==> config.mk <==
export PLATFORM = ihp-sg13g2
export DESIGN_NAME = angle_reducer
export DESIGN_NICKNAME = d
export VERILOG_FILES = /design/src/rtl/angle_reducer.sv
export SDC_FILE = /design/constraint.sdc
export NUM_CORES = 1
export LEC_CHECK = 0
export ABC_CLOCK_PERIOD_IN_PS = 2000
export BUFFER_PORTS_ARGS = -buffer_cell sg13g2_buf_2
export CAP_MARGIN = 20
export CORE_UTILIZATION = 40
export CTS_CLUSTER_SIZE = 8
export DETAILED_ROUTE_END_ITERATION = 6
export HOLD_SLACK_MARGIN = 0.15
export PLACE_DENSITY_LB_ADDON = 0.05
export SLEW_MARGIN = 40
export SYNTH_ARGS = -nofsm -noshare
export SYNTH_HDL_FRONTEND = slang
export SYNTH_SLANG_ARGS = --single-unit
==> constraint.sdc <==
create_clock -name clk -period 2 [get_ports clk]
set_clock_uncertainty 0.05 [all_clocks]
set_input_delay 0.1 -clock clk [delete_from_list [all_inputs] [get_ports clk]]
set_output_delay 0.1 -clock clk [all_outputs]
set_load 0.01 [all_outputs]
==> src/rtl/angle_reducer.sv <==
// angle_reducer: reduces an unsigned whole-degree angle modulo FULL_CIRCLE by
// repeated subtraction, then maps it to a quadrant (0..3) and a reference
// angle (0..FULL_CIRCLE/4). The reference angle addresses a downstream
// quarter-wave LUT.
// The result is held until the LUT stage takes it with out_ready.
// Optional build macro: ANGLE_REDUCER_FAST_MOD_EN. When it is defined, the
// reducer subtracts 8*FULL_CIRCLE in one step while the accumulator is large
// enough. This only shortens latency for large inputs. The results are the
// same in both builds.

`ifndef DATA_WIDTH
`define DATA_WIDTH 16
`endif

module angle_reducer #(
    parameter int unsigned FULL_CIRCLE = 360
) (
    input  logic                   clk,
    input  logic                   reset,
    input  logic                   in_valid,
    output logic                   in_ready,
    input  logic [`DATA_WIDTH-1:0] angle_in,
    output logic                   out_valid,
    input  logic                   out_ready,
    output logic [1:0]             quadrant,
    output logic [`DATA_WIDTH-1:0] ref_angle
);

    localparam int unsigned W = `DATA_WIDTH;

    // Quadrant boundaries, all derived from the circle size.
    localparam logic [W-1:0] CIRCLE  = W'(FULL_CIRCLE);
    localparam logic [W-1:0] QUARTER = W'(FULL_CIRCLE / 4);
    localparam logic [W-1:0] HALF    = W'(FULL_CIRCLE / 2);
    localparam logic [W-1:0] THREE_Q = W'((3 * FULL_CIRCLE) / 4);
`ifdef ANGLE_REDUCER_FAST_MOD_EN
    localparam logic [W-1:0] BIG_STEP = W'(8 * FULL_CIRCLE);
`endif

    typedef enum logic [1:0] {
        IDLE   = 2'd0,
        REDUCE = 2'd1,
        MAP    = 2'd2,
        HOLD   = 2'd3
    } state_t;

    state_t         state_q, state_d;
    logic [W-1:0]   acc_q, acc_d;
    logic [1:0]     quadrant_q, quadrant_d;
    logic [W-1:0]   ref_q, ref_d;

    // State register; reset discards any in-flight angle.
    always_ff @(posedge clk or posedge reset) begin
        if (reset) begin
            state_q <= IDLE;
        end else begin
            state_q <= state_d;
        end
    end

    // Next-state logic: accept, reduce until below one circle, map, hold for handshake.
    always_comb begin
        state_d = state_q;
        case (state_q)
            IDLE:    if (in_valid) state_d = REDUCE;
            // Any subtraction step leaves us in REDUCE. A fast step can only
            // happen when acc_q >= CIRCLE, so this test covers both builds.
            REDUCE:  if (acc_q < CIRCLE) state_d = MAP;
            MAP:     state_d = HOLD;
            HOLD:    if (out_ready) state_d = IDLE;
            default: state_d = IDLE;
        endcase
    end

    // Output decode: handshake flags depend on the current state only.
    always_comb begin
        in_ready  = (state_q == IDLE);
        out_valid = (state_q == HOLD);
    end

    // Datapath next-state: latch the angle, do one subtraction per cycle, then map to a quadrant.
    always_comb begin
        acc_d      = acc_q;
        quadrant_d = quadrant_q;
        ref_d      = ref_q;
        case (state_q)
            IDLE: begin
                if (in_valid) acc_d = angle_in;
            end
            REDUCE: begin
                // Subtract only when acc_q >= subtrahend, so acc never wraps.
`ifdef ANGLE_REDUCER_FAST_MOD_EN
                if (acc_q >= BIG_STEP) begin
                    acc_d = acc_q - BIG_STEP;
                end else if (acc_q >= CIRCLE) begin
                    acc_d = acc_q - CIRCLE;
                end
`else
                if (acc_q >= CIRCLE) begin
                    acc_d = acc_q - CIRCLE;
                end
`endif
            end
            MAP: begin
                // Each boundary angle belongs to the lower quadrant, so ref never exceeds QUARTER.
                if (acc_q <= QUARTER) begin
                    quadrant_d = 2'd0;
                    ref_d      = acc_q;
                end else if (acc_q <= HALF) begin
                    quadrant_d = 2'd1;
                    ref_d      = HALF - acc_q;
                end else if (acc_q <= THREE_Q) begin
                    quadrant_d = 2'd2;
                    ref_d      = acc_q - HALF;
                end else begin
                    quadrant_d = 2'd3;
                    ref_d      = CIRCLE - acc_q;
                end
            end
            default: ;
        endcase
    end

    // Datapath registers; results stay put through HOLD because only MAP updates them.
    always_ff @(posedge clk or posedge reset) begin
        if (reset) begin
            acc_q      <= '0;
            quadrant_q <= 2'd0;
            ref_q      <= '0;
        end else begin
            acc_q      <= acc_d;
            quadrant_q <= quadrant_d;
            ref_q      <= ref_d;
        end
    end

    assign quadrant  = quadrant_q;
    assign ref_angle = ref_q;

endmodule

Word level (Yosys, flattened, before mapping)
Cells that the tools add are included.
- $add $sub $neg: 4
- magnitude comparators: 5
- equal/unequal tests: 7
- muxes and demuxes: 13
- reductions and logical operators: 4
- operators by type and width (cell ; number):
    2-to-1 mux 16 bit ; 5
    one-hot mux 16 bit (2 select lines) ; 1
    greater-or-equal comparator 16 x 9 -> 1 bit, second input constant ; 1
    <= comparator 16 x 7 -> 1 bit, second input constant ; 1
    <= comparator 16 x 8 -> 1 bit, second input constant ; 1
    <= comparator 16 x 9 -> 1 bit, second input constant ; 1
    less-than comparator 16 x 9 -> 1 bit, second input constant ; 1
    subtractor 16 x 8 -> 16 bit, second input constant ; 1
    subtractor 16 x 9 -> 16 bit, second input constant ; 1
    subtractor 8 x 16 -> 16 bit, first input constant ; 1
    subtractor 9 x 16 -> 16 bit, first input constant ; 1
    2-to-1 mux 2 bit ; 5
    one-hot mux 2 bit (4 select lines) ; 1
    inequality test 2 bit, second input constant ; 3
    AND reduction 3 bit ; 2
    == test 2 bit, second input constant ; 2
    == test 2 x 1 -> 1 bit, second input constant ; 1
    zero test 2 bit ; 1
    inequality test 2 x 1 -> 1 bit, second input constant ; 1
    nonzero test 2 bit ; 1
    2-to-1 mux 1 bit ; 1
- flip-flop bits (word level): 36
- input port bits: 20
- output and inout port bits: 20

Longest topological paths before layout
Gate-level depths: netlist of run 1.
- depth after elaboration: 4
- gate-level depth with buffers: 9
- mapped depth without buffers: 6

Worst setup path after synthesis of run 1
OpenSTA, ideal clock, no wires.
- kind: register -> register
- start point: register acc_q[9]
- end point: register ref_q[1] (netlist: ref_angle[1])
- arrival time: 1.141 ns
- required time: 1.824 ns
- setup slack: 0.683 ns
- cell stages (with the launch flop): 9
- path buffers: 2
- clock period less this slack: 1.317 ns
- cells stage by stage: dfrbpq_1 -> buf_16 -> nor4_2 -> nand2_2 -> or2_1 -> buf_4 -> a221oi_1 -> xnor2_1 -> o21ai_1
- longest elaborated chain between the ends: 4
- ends and longest elaborated chain (element ; RTL line ; text):
    from (decl) ; 48 ; logic [W-1:0] acc_q, acc_d;
    from (signal assigned) ; 127 ; acc_q <= '0;
    from (signal assigned) ; 131 ; acc_q <= acc_d;
    <= comparator 16 x 9 -> 1 bit ; 112 ; end else if (acc_q <= THREE_Q) begin
    2-to-1 mux 16 bit ; 112 ;
    2-to-1 mux 16 bit ; 109 ; end else if (acc_q <= HALF) begin
    2-to-1 mux 16 bit * ; 106 ; if (acc_q <= QUARTER) begin
    to (signal assigned) ; 133 ; ref_q <= ref_d;
    to (decl) ; 50 ; logic [W-1:0] ref_q, ref_d;
Mark *: on every way between the ends. The rest lies on a longest branch, timed or not.
A chain may end at the register's enable or synchronous reset.

Worst setup path after layout of run 1
- start point: register acc_q[4]
- end point: register ref_q[1] (netlist: ref_angle[1])
The elaborated chain is that of the path after synthesis.

==> summary.txt, run 1 <==
Via-to-Cell Ratio -> 6.27
worst hold-check path type -> in -> reg
Well Taps -> 0
worst reg2reg startpoint -> acc_q[4]
instance area after placement -> 4610 um2
placer's final routability congestion estimate -> 0.505
power density cells -> 626 nW/um2
dominant delay contributor by cell family on the critical path -> compound AO/OA/AOI/OAI gates
slowest cell on the critical path -> sg13g2_a221oi_1
Post-Place Worst Slack -> 366 ps
first-pass GRT wire length -> 14,500 um
Vias -> 2,300
Detail Route Antenna Nets -> 0
vias in the first global route -> 2,401
finished layout cell area -> 5070 um2
class of the most critical setup path -> reg -> reg
CP Depth -> 7
setup slack of the most critical reg-to-reg path -> 310 ps
ranking of synthesized cells by instance count -> sg13g2_o21ai_1, sg13g2_dfrbpq_1, sg13g2_nand2_1
Post-Synthesis Cells -> 288
DR iter-0 viols -> 162
number of max-slew violations in the final report -> 0
cell-by-cell trace of the critical path -> buf_1 -> nand2_1 -> a221oi_1 -> or2_1 -> a221oi_1 -> xnor2_1 -> o21ai_1
Clock Sink Count -> 36
register bit count reported by yosys -> 36
number of max-fanout violations in the final report -> 0
max-slew headroom at the worst pin -> 78.9%
post-synthesis to final-layout area growth -> 18.2%
# IOs -> 40
peak supply drop -> 0.00926 V
cells taking the most area after synthesis -> sg13g2_dfrbpq_1, sg13g2_o21ai_1, sg13g2_nand2_1
Gates resized, CTS repair -> 0
run status -> complete, no violations
number of antenna violations at the first check in global routing -> 0
Netlist cell types -> 34
Endpoint, Worst Hold -> acc_q[0]
cell taking the most area after synthesis -> sg13g2_dfrbpq_1
worst-case reg-to-reg path depth -> 7
Max Fclk -> 0.592 GHz
level count of the clock H-tree -> 3
dominant cell by count in the synthesized netlist -> sg13g2_o21ai_1
floorplan die area -> 19,200 um2
number of optimization iterations in the first detailed-route pass -> 4
synthesized area -> 4290 um2
required time of the worst setup path -> 2050 ps
max-cap violations -> 0
largest net degree at the start of global routing -> 9
CP bufs+invs -> 1
all-layer global routing usage -> 6.55%
Synth Warn # -> 1
share of the cycle needed by the critical path after routing -> 84.4%
floorplan die height -> 139 um
PnR worst setup slack -> 312 ps
Least-Margin Pin Slew -> 529 ps
leakage power -> 366 nW
Mapped Avg Cell Area -> 14.9 um2
post-route DRC violation count -> 0
Synth Net Count -> 308
type of element capturing the critical path -> register
area inside the core boundary -> 10,500 um2
crit-path most repeated cell -> sg13g2_a221oi_1
total of fill cells in the finished design -> 640
setup repair after global routing missed its margin -> no
worst-skew pair later-pin latency -> 230 ps
highest cell delay on the worst timing path -> 470 ps
signal arrival time at the worst endpoint -> 1740 ps
type of origin of the critical path -> register
wire per inst -> 24.0 um
startpoint of the tightest hold check path -> in_valid
CTS tree -> built
Min-Delay Path Depth -> 3
fraction of layout instances using a drive strength above 1 -> 16.9%
Antenna Cells -> 0
HPWL after detailed placement -> 6720 um
Clock Root Buffer -> sg13g2_buf_4
Final Hold Viols -> 0
critical-path maximum fanout -> 8
total wirelength of the detailed-routed design -> 8820 um
GRT overflow -> 0
cts bufs inserted -> 9
starting utilization of the core area -> 40.8%
Synth top area share -> 41.1%
time the worst path needs with I/O delays and setup -> 1690 ps
Layout Nets -> 385
die outline width -> 139 um
final setup vio count -> 0
top_reg_cell synth -> sg13g2_dfrbpq_1
largest buffer count on any clock path -> 2
share of the yosys chip area belonging to registers -> 41.1%
clock input transition at the sequential cells of the worst setup and hold paths -> 40 ps
RR Endpoint -> ref_angle[1]
Total Negative Setup Slacks -> 0 ps
number of I/O port buffers -> 39
Site Rows -> 27
[metrics by stage]
stage | hold WS [ps] | instances | util [%] | total power, W
after floorplan | 181 | 288 | - | 0.00253
after global placement | 223 | 335 | 43.8 | 0.00282
after detailed placement | 227 | 335 | 43.8 | 0.00281
after CTS | 158 | 367 | 48.2 | 0.00319
after global routing | 151 | 367 | 48.2 | 0.00342
final | 165 | 367 | 48.2 | 0.00318
[where the power goes]
part	total (W)	switching [W]	internal, W
Clock	0.000348	0.000176	0.000171
Combinational	0.00126	0.000719	0.000543
Sequential	0.00157	0.000208	0.00136
[metal layers]
| metal | vias up | routed length [um] | part of all wire [%] | global-route usage (%) |
|---|---|---|---|---|
| Metal2 | 1063 | 4330 | 49 | 15.4 |
| Metal3 | 34 | 4310 | 49 | 11.2 |
| Metal5 | - | 0 | 0 | 0 |
| Metal1 | 1203 | - | - | - |
| Metal4 | 0 | 177 | 2.0 | 0 |
[sequential cells by signal, indices dropped and copies added (netlist names)]
name / cells
state_q: 2
quadrant: 2
acc_q: 16
ref_angle: 16
[cells in the final DEF (no fill, tap or decap)]
master and count:
sg13g2_nand2_2 1, sg13g2_nand4_1 8, sg13g2_nor2_1 16, sg13g2_nand3_1 14
sg13g2_buf_1 26, sg13g2_dfrbpq_1 36, sg13g2_buf_2 41, sg13g2_a22oi_1 9
sg13g2_and2_1 3, sg13g2_or2_2 1, sg13g2_a21oi_2 2, sg13g2_buf_4 9
sg13g2_or3_2 2, sg13g2_o21ai_1 43, sg13g2_nor3_2 2, sg13g2_nor3_1 7
sg13g2_or4_1 1, sg13g2_xnor2_1 9, sg13g2_and4_2 1, sg13g2_dlygate4sd3_1 19
sg13g2_or2_1 4, sg13g2_inv_1 21, sg13g2_nand2_1 28, sg13g2_mux2_1 7
sg13g2_nor4_1 3, sg13g2_nor4_2 2, sg13g2_a221oi_1 7, sg13g2_a21oi_1 20
sg13g2_or3_1 3, sg13g2_nand2b_1 7, sg13g2_mux2_2 1, sg13g2_xor2_1 1
sg13g2_nor2b_1 4, sg13g2_a21o_1 9
[final cells by class]
| cell class | count | area [um2] | area share, % |
|---|---|---|---|
| Clock buffer | 9 | 131 | 2.57 |
| Clock inverter | 4 | 21.8 | 0.429 |
| Timing Repair Buffer | 86 | 871 | 17.2 |
| Sequential cell | 36 | 1760 | 34.8 |
| Inverter | 17 | 92.5 | 1.82 |
| Multi-Input combinational cell | 215 | 2200 | 43.3 |
[worst max-delay path by stage]
stage	start	endpoint	slack, ps
after floorplan	acc_q[9]	ref_angle[1]	680
after global placement	acc_q[4]	ref_angle[1]	420
after detailed placement	acc_q[4]	ref_angle[1]	370
after CTS	acc_q[4]	ref_angle[1]	350
after global routing	acc_q[4]	ref_angle[3]	200
final	acc_q[4]	ref_angle[1]	310
[repair_timing]
item	4_1_cts	5_1_grt
hold buffers	19	0
setup buffers	0	0
endpoints found under the hold margin	18	0
[cells by family (layout without fill, tap and decap cells)]
logic type                Yosys count  count (layout)  synth area share [%]
buffers and inverters              37             116                  7.82
xor gates and xnor gates           10              10                  3.38
DFF                                36              36                  41.1
muxes                               8               8                  3.42
and+or+nand+nor                   107             107                  23.0
AOI/OAI and AO/OA                  90              90                  21.3
[worst min-delay path, cell delays in order]
cell            delay, ps
sg13g2_buf_2           70
sg13g2_nand2_1        100
sg13g2_mux2_1         140
No activity file was read; power rests on OpenSTA's default activity.
==> inputs of run 2 (changes only) <==
--- a/config.mk
+++ b/config.mk
@@ -5,7 +5,7 @@
 export SDC_FILE = /design/constraint.sdc
 export NUM_CORES = 1
 export LEC_CHECK = 0
-export ABC_CLOCK_PERIOD_IN_PS = 2000
+export ABC_CLOCK_PERIOD_IN_PS = 1700
 export BUFFER_PORTS_ARGS = -buffer_cell sg13g2_buf_2
 export CAP_MARGIN = 20
 export CORE_UTILIZATION = 40
==> constraint.sdc (replaced) <==
create_clock -name clk -period 1.7 [get_ports clk]
set_clock_uncertainty 0.05 [all_clocks]
set_input_delay 0.085 -clock clk [delete_from_list [all_inputs] [get_ports clk]]
set_output_delay 0.085 -clock clk [all_outputs]
set_load 0.01 [all_outputs]
==> summary.txt, run 2 (synthesis gave the netlist of run 1 again) <==
floorplan die area -> 19,200 um2 (unchanged)
Least-Margin Pin Slew -> 350 ps (was 529 ps)
required time of the worst setup path -> 1750 ps (was 2050 ps)
level count of the clock H-tree -> 3 (unchanged)
slowest cell on the critical path -> sg13g2_nand3_1 (was sg13g2_a221oi_1)
CP bufs+invs -> 0 (was 1)
floorplan die height -> 139 um (unchanged)
die outline width -> 139 um (unchanged)
dominant delay contributor by cell family on the critical path -> simple AND/OR/NAND/NOR gates (was compound AO/OA/AOI/OAI gates)
final cell count without fillers -> 379 (was 367)
Flop pwr share -> 48.1% (was 49.4%)
leakage power -> 356 nW (was 366 nW)
DR iter-0 viols -> 123 (was 162)
placed insts -> 343 (was 335)
wire per inst -> 23.1 um (was 24.0 um)
cts bufs inserted -> 9 (unchanged)
Site Rows -> 27 (unchanged)
share of power burned in the clock network -> 10.7% (was 10.9%)
fraction of layout instances using a drive strength above 1 -> 17.4% (was 16.9%)
number of max-fanout violations in the final report -> 0 (unchanged)
routed length on Metal2 -> 4240 um (was 4330 um)
DR WL Metal3 -> 4330 um (was 4310 um)
# IOs -> 40 (unchanged)
placer's final routability congestion estimate -> 0.511 (was 0.505)
post-synthesis to final-layout area growth -> 21.2% (was 18.2%)
area of all sequential standard cells -> 1760 um2 (unchanged)
max-cap violations -> 0 (unchanged)
total wirelength of the detailed-routed design -> 8740 um (was 8820 um)
power density cells -> 731 nW/um2 (was 626 nW/um2)
final setup vio count -> 0 (unchanged)
worst hold-check path type -> reg -> reg (was in -> reg)
Total Negative Setup Slacks -> 0 ps (unchanged)
area of combinational cells with multiple inputs -> 2200 um2 (about the same)
number of antenna violations at the first check in global routing -> 0 (unchanged)
largest buffer count on any clock path -> 2 (unchanged)
number of max-slew violations in the final report -> 0 (unchanged)
Via-to-Cell Ratio -> 6.08 (was 6.27)
GRT overflow -> 0 (unchanged)
finished layout cell area -> 5210 um2 (was 5070 um2)
time the worst path needs with I/O delays and setup -> 1540 ps (was 1690 ps)
sum of Metal4 wire segment lengths after detailed routing -> 169 um (was 177 um)
class of the most critical setup path -> reg -> reg (unchanged)
worst-skew pair later-pin latency -> 230 ps (about the same)
instance area after placement -> 4690 um2 (was 4610 um2)
cell-by-cell trace of the critical path -> nor3_1 -> nand3_1 -> nor2_1 -> a221oi_1 -> xnor2_1 -> o21ai_1 (was buf_1 -> nand2_1 -> a221oi_1 -> or2_1 -> a221oi_1 -> xnor2_1 -> o21ai_1)
peak supply drop -> 0.00688 V (was 0.00926 V)
Vias -> 2,305 (was 2,300)
Max Fclk -> 0.651 GHz (was 0.592 GHz)
signal arrival time at the worst endpoint -> 1580 ps (was 1740 ps)
post-route DRC violation count -> 0 (unchanged)
all-layer global routing usage -> 6.55% (about the same)
Final Hold Viols -> 0 (unchanged)
vias in the first global route -> 2,444 (was 2,401)
relative contribution of combinational cells to total power -> 41.2% (was 39.7%)
number of optimization iterations in the first detailed-route pass -> 4 (unchanged)
area inside the core boundary -> 10,500 um2 (unchanged)
first-pass GRT wire length -> 14,500 um (about the same)
critical-path maximum fanout -> 7 (was 8)
Clock Sink Count -> 36 (unchanged)
net switching power -> 0.00131 W (was 0.00110 W)
Antenna Cells -> 0 (unchanged)
clock input transition at the sequential cells of the worst setup and hold paths -> 40 ps (about the same)
type of origin of the critical path -> register (unchanged)
setup repair after global routing missed its margin -> no (unchanged)
starting utilization of the core area -> 40.8% (unchanged)
total of fill cells in the finished design -> 655 (was 640)
HPWL after detailed placement -> 6720 um (about the same)
proportion of total power due to net switching -> 34.4% (was 34.7%)
Well Taps -> 0 (unchanged)
Layout Nets -> 397 (was 385)
largest net degree at the start of global routing -> 9 (unchanged)
run status -> complete, no violations (unchanged)
max-slew headroom at the worst pin -> 86.0% (was 78.9%)
top library cells by usage in the layout, fill and taps aside -> sg13g2_o21ai_1, sg13g2_buf_2, sg13g2_dfrbpq_1 (unchanged)
share of the cycle needed by the critical path after routing -> 90.4% (was 84.4%)
type of element capturing the critical path -> register (unchanged)
Clock Root Buffer -> sg13g2_buf_4 (unchanged)
CTS tree -> built (unchanged)
number of I/O port buffers -> 39 (unchanged)
Detail Route Antenna Nets -> 0 (unchanged)
cell internal power dissipation -> 0.00250 W (was 0.00208 W)
highest cell delay on the worst timing path -> 350 ps (was 470 ps)
-- run 2: changes by cell type in the layout (fill, tap and decap cells not counted), sizes merged --
cell         change
buf             +10
dlygate4sd3      +2
-- run 2: repair_timing --
action	CTS	global route
setup endpoints to repair	0	3
setup buffers	0	2
resized for setup	0	1
hold buffers	21	0
hold endpoints to repair	21	0
-- run 2: layout make-up --
| cell class | count | share of cell area (%) |
|---|---|---|
| repair buffers | 98 | 19.1 |
| multi-input cells | 215 | 42.3 |
| inverters | 17 | 1.78 |
| flip-flops and latches | 36 | 33.9 |
| clock inverters | 4 | 0.418 |
| clock buffers | 9 | 2.51 |
-- run 2: path summary, 6_finish.rpt --
path / slack (ps) / depth (start not counted) / startpoint / to
min: 230 / 2 / ref_angle[2] / ref_angle[2]
min in group asynchronous: 460 / 3 / reset / ref_angle[11]
max: 160 / 6 / acc_q[14] / ref_angle[1]
max reg2reg: 160 / 6 / acc_q[14] / ref_angle[1]
max in group asynchronous: 670 / 5 / reset / acc_q[1]
min reg2reg: 230 / 2 / ref_angle[2] / ref_angle[2]
-- run 2: metrics by stage --
stage	worst slack, ps	utilization [%]	hold WS (ps)	power, W
4_1_cts	133	49.2	238	0.00381
2_1_floorplan	383	-	166	0.00297
5_1_grt	30.6	49.4	248	0.00409
6_report	164	49.4	232	0.00381
3_5_place_dp	149	44.5	226	0.00335
3_3_place_gp	69.6	44.5	222	0.00337
-- run 2: per-layer routing --
layer / global-route usage (%) / part of all wire [%] / up-vias
Metal5: 0 / 0 / -
Metal4: 0 / 1.9 / 0
Metal3: 11.0 / 50 / 33
Metal2: 15.7 / 49 / 1043
Metal1: - / - / 1229
-- run 2: power groups by stage --
| stage | Clock [W] | Combinational (W) | Sequential (W) |
|---|---|---|---|
| 5_1_grt | 0.000455 | 0.00177 | 0.00187 |
| 6_report | 0.000407 | 0.00157 | 0.00183 |
| 4_1_cts | 0.000421 | 0.00155 | 0.00183 |
| 3_3_place_gp | 0 | 0.00152 | 0.00185 |
| 3_5_place_dp | 0 | 0.00150 | 0.00185 |
| 2_1_floorplan | 0 | 0.00117 | 0.00180 |
-- run 2: worst reg2reg max path, stage delays in order (launching register included) --
cell and delay [ps]:
sg13g2_dfrbpq_1 230, sg13g2_nor3_1 180, sg13g2_nand3_1 350, sg13g2_nor2_1 210, sg13g2_a221oi_1 150, sg13g2_xnor2_1 140
sg13g2_o21ai_1 90
==> inputs of run 3 (changes only) <==
--- a/config.mk
+++ b/config.mk
@@ -8,7 +8,7 @@
 export ABC_CLOCK_PERIOD_IN_PS = 1700
 export BUFFER_PORTS_ARGS = -buffer_cell sg13g2_buf_2
 export CAP_MARGIN = 20
-export CORE_UTILIZATION = 40
+export CORE_UTILIZATION = 48
 export CTS_CLUSTER_SIZE = 8
 export DETAILED_ROUTE_END_ITERATION = 6
 export HOLD_SLACK_MARGIN = 0.15
==> summary.txt, run 3 (synthesis gave the netlist of run 1 again) <==
run status -> complete, no violations (unchanged)
most common cell after layout, fill and taps aside -> sg13g2_o21ai_1
final cell utilization of the core -> 60.3% (was 49.4%)
Clock Root Buffer -> sg13g2_buf_4 (unchanged)
layer carrying the most global-route usage -> Metal2 (unchanged)
Antenna Cells -> 0 (unchanged)
first-pass GRT wire length -> 14,000 um (was 14,500 um)
floorplan die area -> 16,800 um2 (was 19,200 um2)
required time of the worst setup path -> 1770 ps (was 1750 ps)
type of origin of the critical path -> register (unchanged)
CP bufs+invs -> 3 (was 0)
Least-Margin Pin Slew -> 354 ps (was 350 ps)
Metal4 Usage GRT -> 0% (unchanged)
die outline width -> 130 um (was 139 um)
worst reg2reg startpoint -> acc_q[12] (was acc_q[14])
DR iter-0 viols -> 117 (was 123)
critical-path maximum fanout -> 6 (was 7)
number of antenna violations at the first check in global routing -> 0 (unchanged)
setup slack of the most critical reg-to-reg path -> 150 ps (was 160 ps)
max-cap violations -> 0 (unchanged)
vias in the first global route -> 2,427 (was 2,444)
total of fill cells in the finished design -> 468 (was 655)
Endpoint, Worst Hold -> ref_angle[9] (was ref_angle[2])
Metal2 track utilization from global routing -> 17.7% (was 15.7%)
highest cell delay on the worst timing path -> 390 ps (was 350 ps)
top library cells by usage in the layout, fill and taps aside -> sg13g2_o21ai_1, sg13g2_buf_2, sg13g2_dfrbpq_1 (unchanged)
leakage power -> 240 nW (was 356 nW)
PnR worst setup slack -> 147 ps (was 164 ps)
Max Fclk -> 0.644 GHz (was 0.651 GHz)
class of the most critical setup path -> reg -> reg (unchanged)
largest buffer count on any clock path -> 2 (unchanged)
setup repair after global routing missed its margin -> no (unchanged)
Layout Nets -> 392 (was 397)
time the worst path needs with I/O delays and setup -> 1550 ps (was 1540 ps)
Final Hold Viols -> 0 (unchanged)
total wirelength of the detailed-routed design -> 8430 um (was 8740 um)
starting utilization of the core area -> 50.3% (was 40.8%)
clock input transition at the sequential cells of the worst setup and hold paths -> 40 ps (about the same)
worst-skew pair later-pin latency -> 230 ps (about the same)
share of the cycle needed by the critical path after routing -> 91.3% (was 90.4%)
Clock Sink Count -> 36 (unchanged)
Total Negative Setup Slacks -> 0 ps (unchanged)
cell-by-cell trace of the critical path -> nor3_2 -> buf_1 -> nand4_1 -> a21oi_2 -> nor2_1 -> o21ai_1 -> dlygate4sd3_1 -> inv_1 (was nor3_1 -> nand3_1 -> nor2_1 -> a221oi_1 -> xnor2_1 -> o21ai_1)
all-layer global routing usage -> 7.44% (was 6.55%)
power density cells -> 730 nW/um2 (was 731 nW/um2)
cts bufs inserted -> 9 (unchanged)
area inside the core boundary -> 8530 um2 (was 10,500 um2)
peak supply drop -> 0.00681 V (was 0.00688 V)
# IOs -> 40 (unchanged)
final setup vio count -> 0 (unchanged)
Via-to-Cell Ratio -> 6.10 (was 6.08)
fraction of layout instances using a drive strength above 1 -> 16.6% (was 17.4%)
worst hold-check path type -> reg -> reg (unchanged)
signal arrival time at the worst endpoint -> 1620 ps (was 1580 ps)
RR Endpoint -> state_q[0] (was ref_angle[1])
number of max-slew violations in the final report -> 0 (unchanged)
max-slew headroom at the worst pin -> 85.9% (was 86.0%)
startpoint of the tightest hold check path -> ref_angle[9] (was ref_angle[2])
Vias -> 2,283 (was 2,305)
level count of the clock H-tree -> 3 (unchanged)
HPWL after detailed placement -> 6290 um (was 6720 um)
dominant delay contributor by cell family on the critical path -> buffers and inverters (was simple AND/OR/NAND/NOR gates)
CTS tree -> built (unchanged)
worst-case reg-to-reg path depth -> 8 (was 6)
number of max-fanout violations in the final report -> 0 (unchanged)
number of optimization iterations in the first detailed-route pass -> 4 (unchanged)
Site Rows -> 24 (was 27)
Well Taps -> 0 (unchanged)
number of I/O port buffers -> 39 (unchanged)
placer's final routability congestion estimate -> 0.491 (was 0.511)
post-route DRC violation count -> 0 (unchanged)
GRT overflow -> 0 (unchanged)
post-synthesis to final-layout area growth -> 19.8% (was 21.2%)
wire per inst -> 22.5 um (was 23.1 um)
Detail Route Antenna Nets -> 0 (unchanged)
slowest cell on the critical path -> sg13g2_dlygate4sd3_1 (was sg13g2_nand3_1)
floorplan die height -> 130 um (was 139 um)
Min-Delay Path Depth -> 2 (unchanged)
largest net degree at the start of global routing -> 9 (unchanged)
Metal3 capacity usage during global routing -> 12.6% (was 11.0%)
Post-Place Worst Slack -> 134 ps (was 149 ps)
type of element capturing the critical path -> register (unchanged)
-- run 3: worst reg2reg max path, delay by kind of cell (launching register included) --
kind	cells	stage delay, ps
AO/OA/AOI/OAI	2	200
buffers and inverters	3	560
AND/OR/NAND/NOR	3	380
flip-flops	1	250
-- run 3: how the worst max path moves through the flow --
| stage | depth (start not counted) | start | endpoint | slack [ps] |
|---|---|---|---|---|
| 2_1_floorplan | 8 | acc_q[9] | ref_angle[1] | 380 |
| 3_3_place_gp | 7 | acc_q[4] | ref_angle[15] | 150 |
| 3_5_place_dp | 7 | acc_q[4] | ref_angle[15] | 130 |
| 4_1_cts | 7 | acc_q[4] | ref_angle[15] | 120 |
| 5_1_grt | 7 | acc_q[3] | ref_angle[1] | 10 |
| 6_report | 8 | acc_q[12] | state_q[0] | 150 |
-- run 3: area by class of cell --
type | count | area (um2) | share of cell area, %
Clock buffer | 9 | 131 | 2.54
Multi-Input combinational cell | 215 | 2200 | 42.7
Timing Repair Buffer | 93 | 940 | 18.3
Inverter | 17 | 92.5 | 1.80
Sequential cell | 36 | 1760 | 34.3
Clock inverter | 4 | 21.8 | 0.423
-- run 3: power breakdown --
| group | total, W | switching [W] | internal, W |
|---|---|---|---|
| Combinational | 0.00151 | 0.000846 | 0.000661 |
| Sequential | 0.00184 | 0.000237 | 0.00160 |
| Clock | 0.000407 | 0.000206 | 0.000201 |
| Total | 0.00375 | 0.00129 | 0.00246 |
-- run 3: per-stage QoR --
step | cell area [um2] | hold slack [ps] | std cells | power (W)
5_1_grt | 5140 | 251 | 374 | 0.00403
6_report | 5140 | 232 | 374 | 0.00375
3_3_place_gp | 4630 | 223 | 338 | 0.00329
4_1_cts | 5110 | 150 | 371 | 0.00375
3_5_place_dp | 4630 | 225 | 338 | 0.00330
2_1_floorplan | 4290 | 166 | 288 | 0.00297
-- run 3: timing repair --
action,in CTS,in global routing
hold buffers,20,1
endpoints found under the hold margin,23,1
resized for setup,0,0
setup endpoints to repair,0,3
setup buffers,0,2
-- run 3: layer usage --
layer / wire (um) / part of all wire, %
Metal5: 0 / 0
Metal2: 4320 / 51
Metal3: 4000 / 47
Metal4: 111 / 1.3
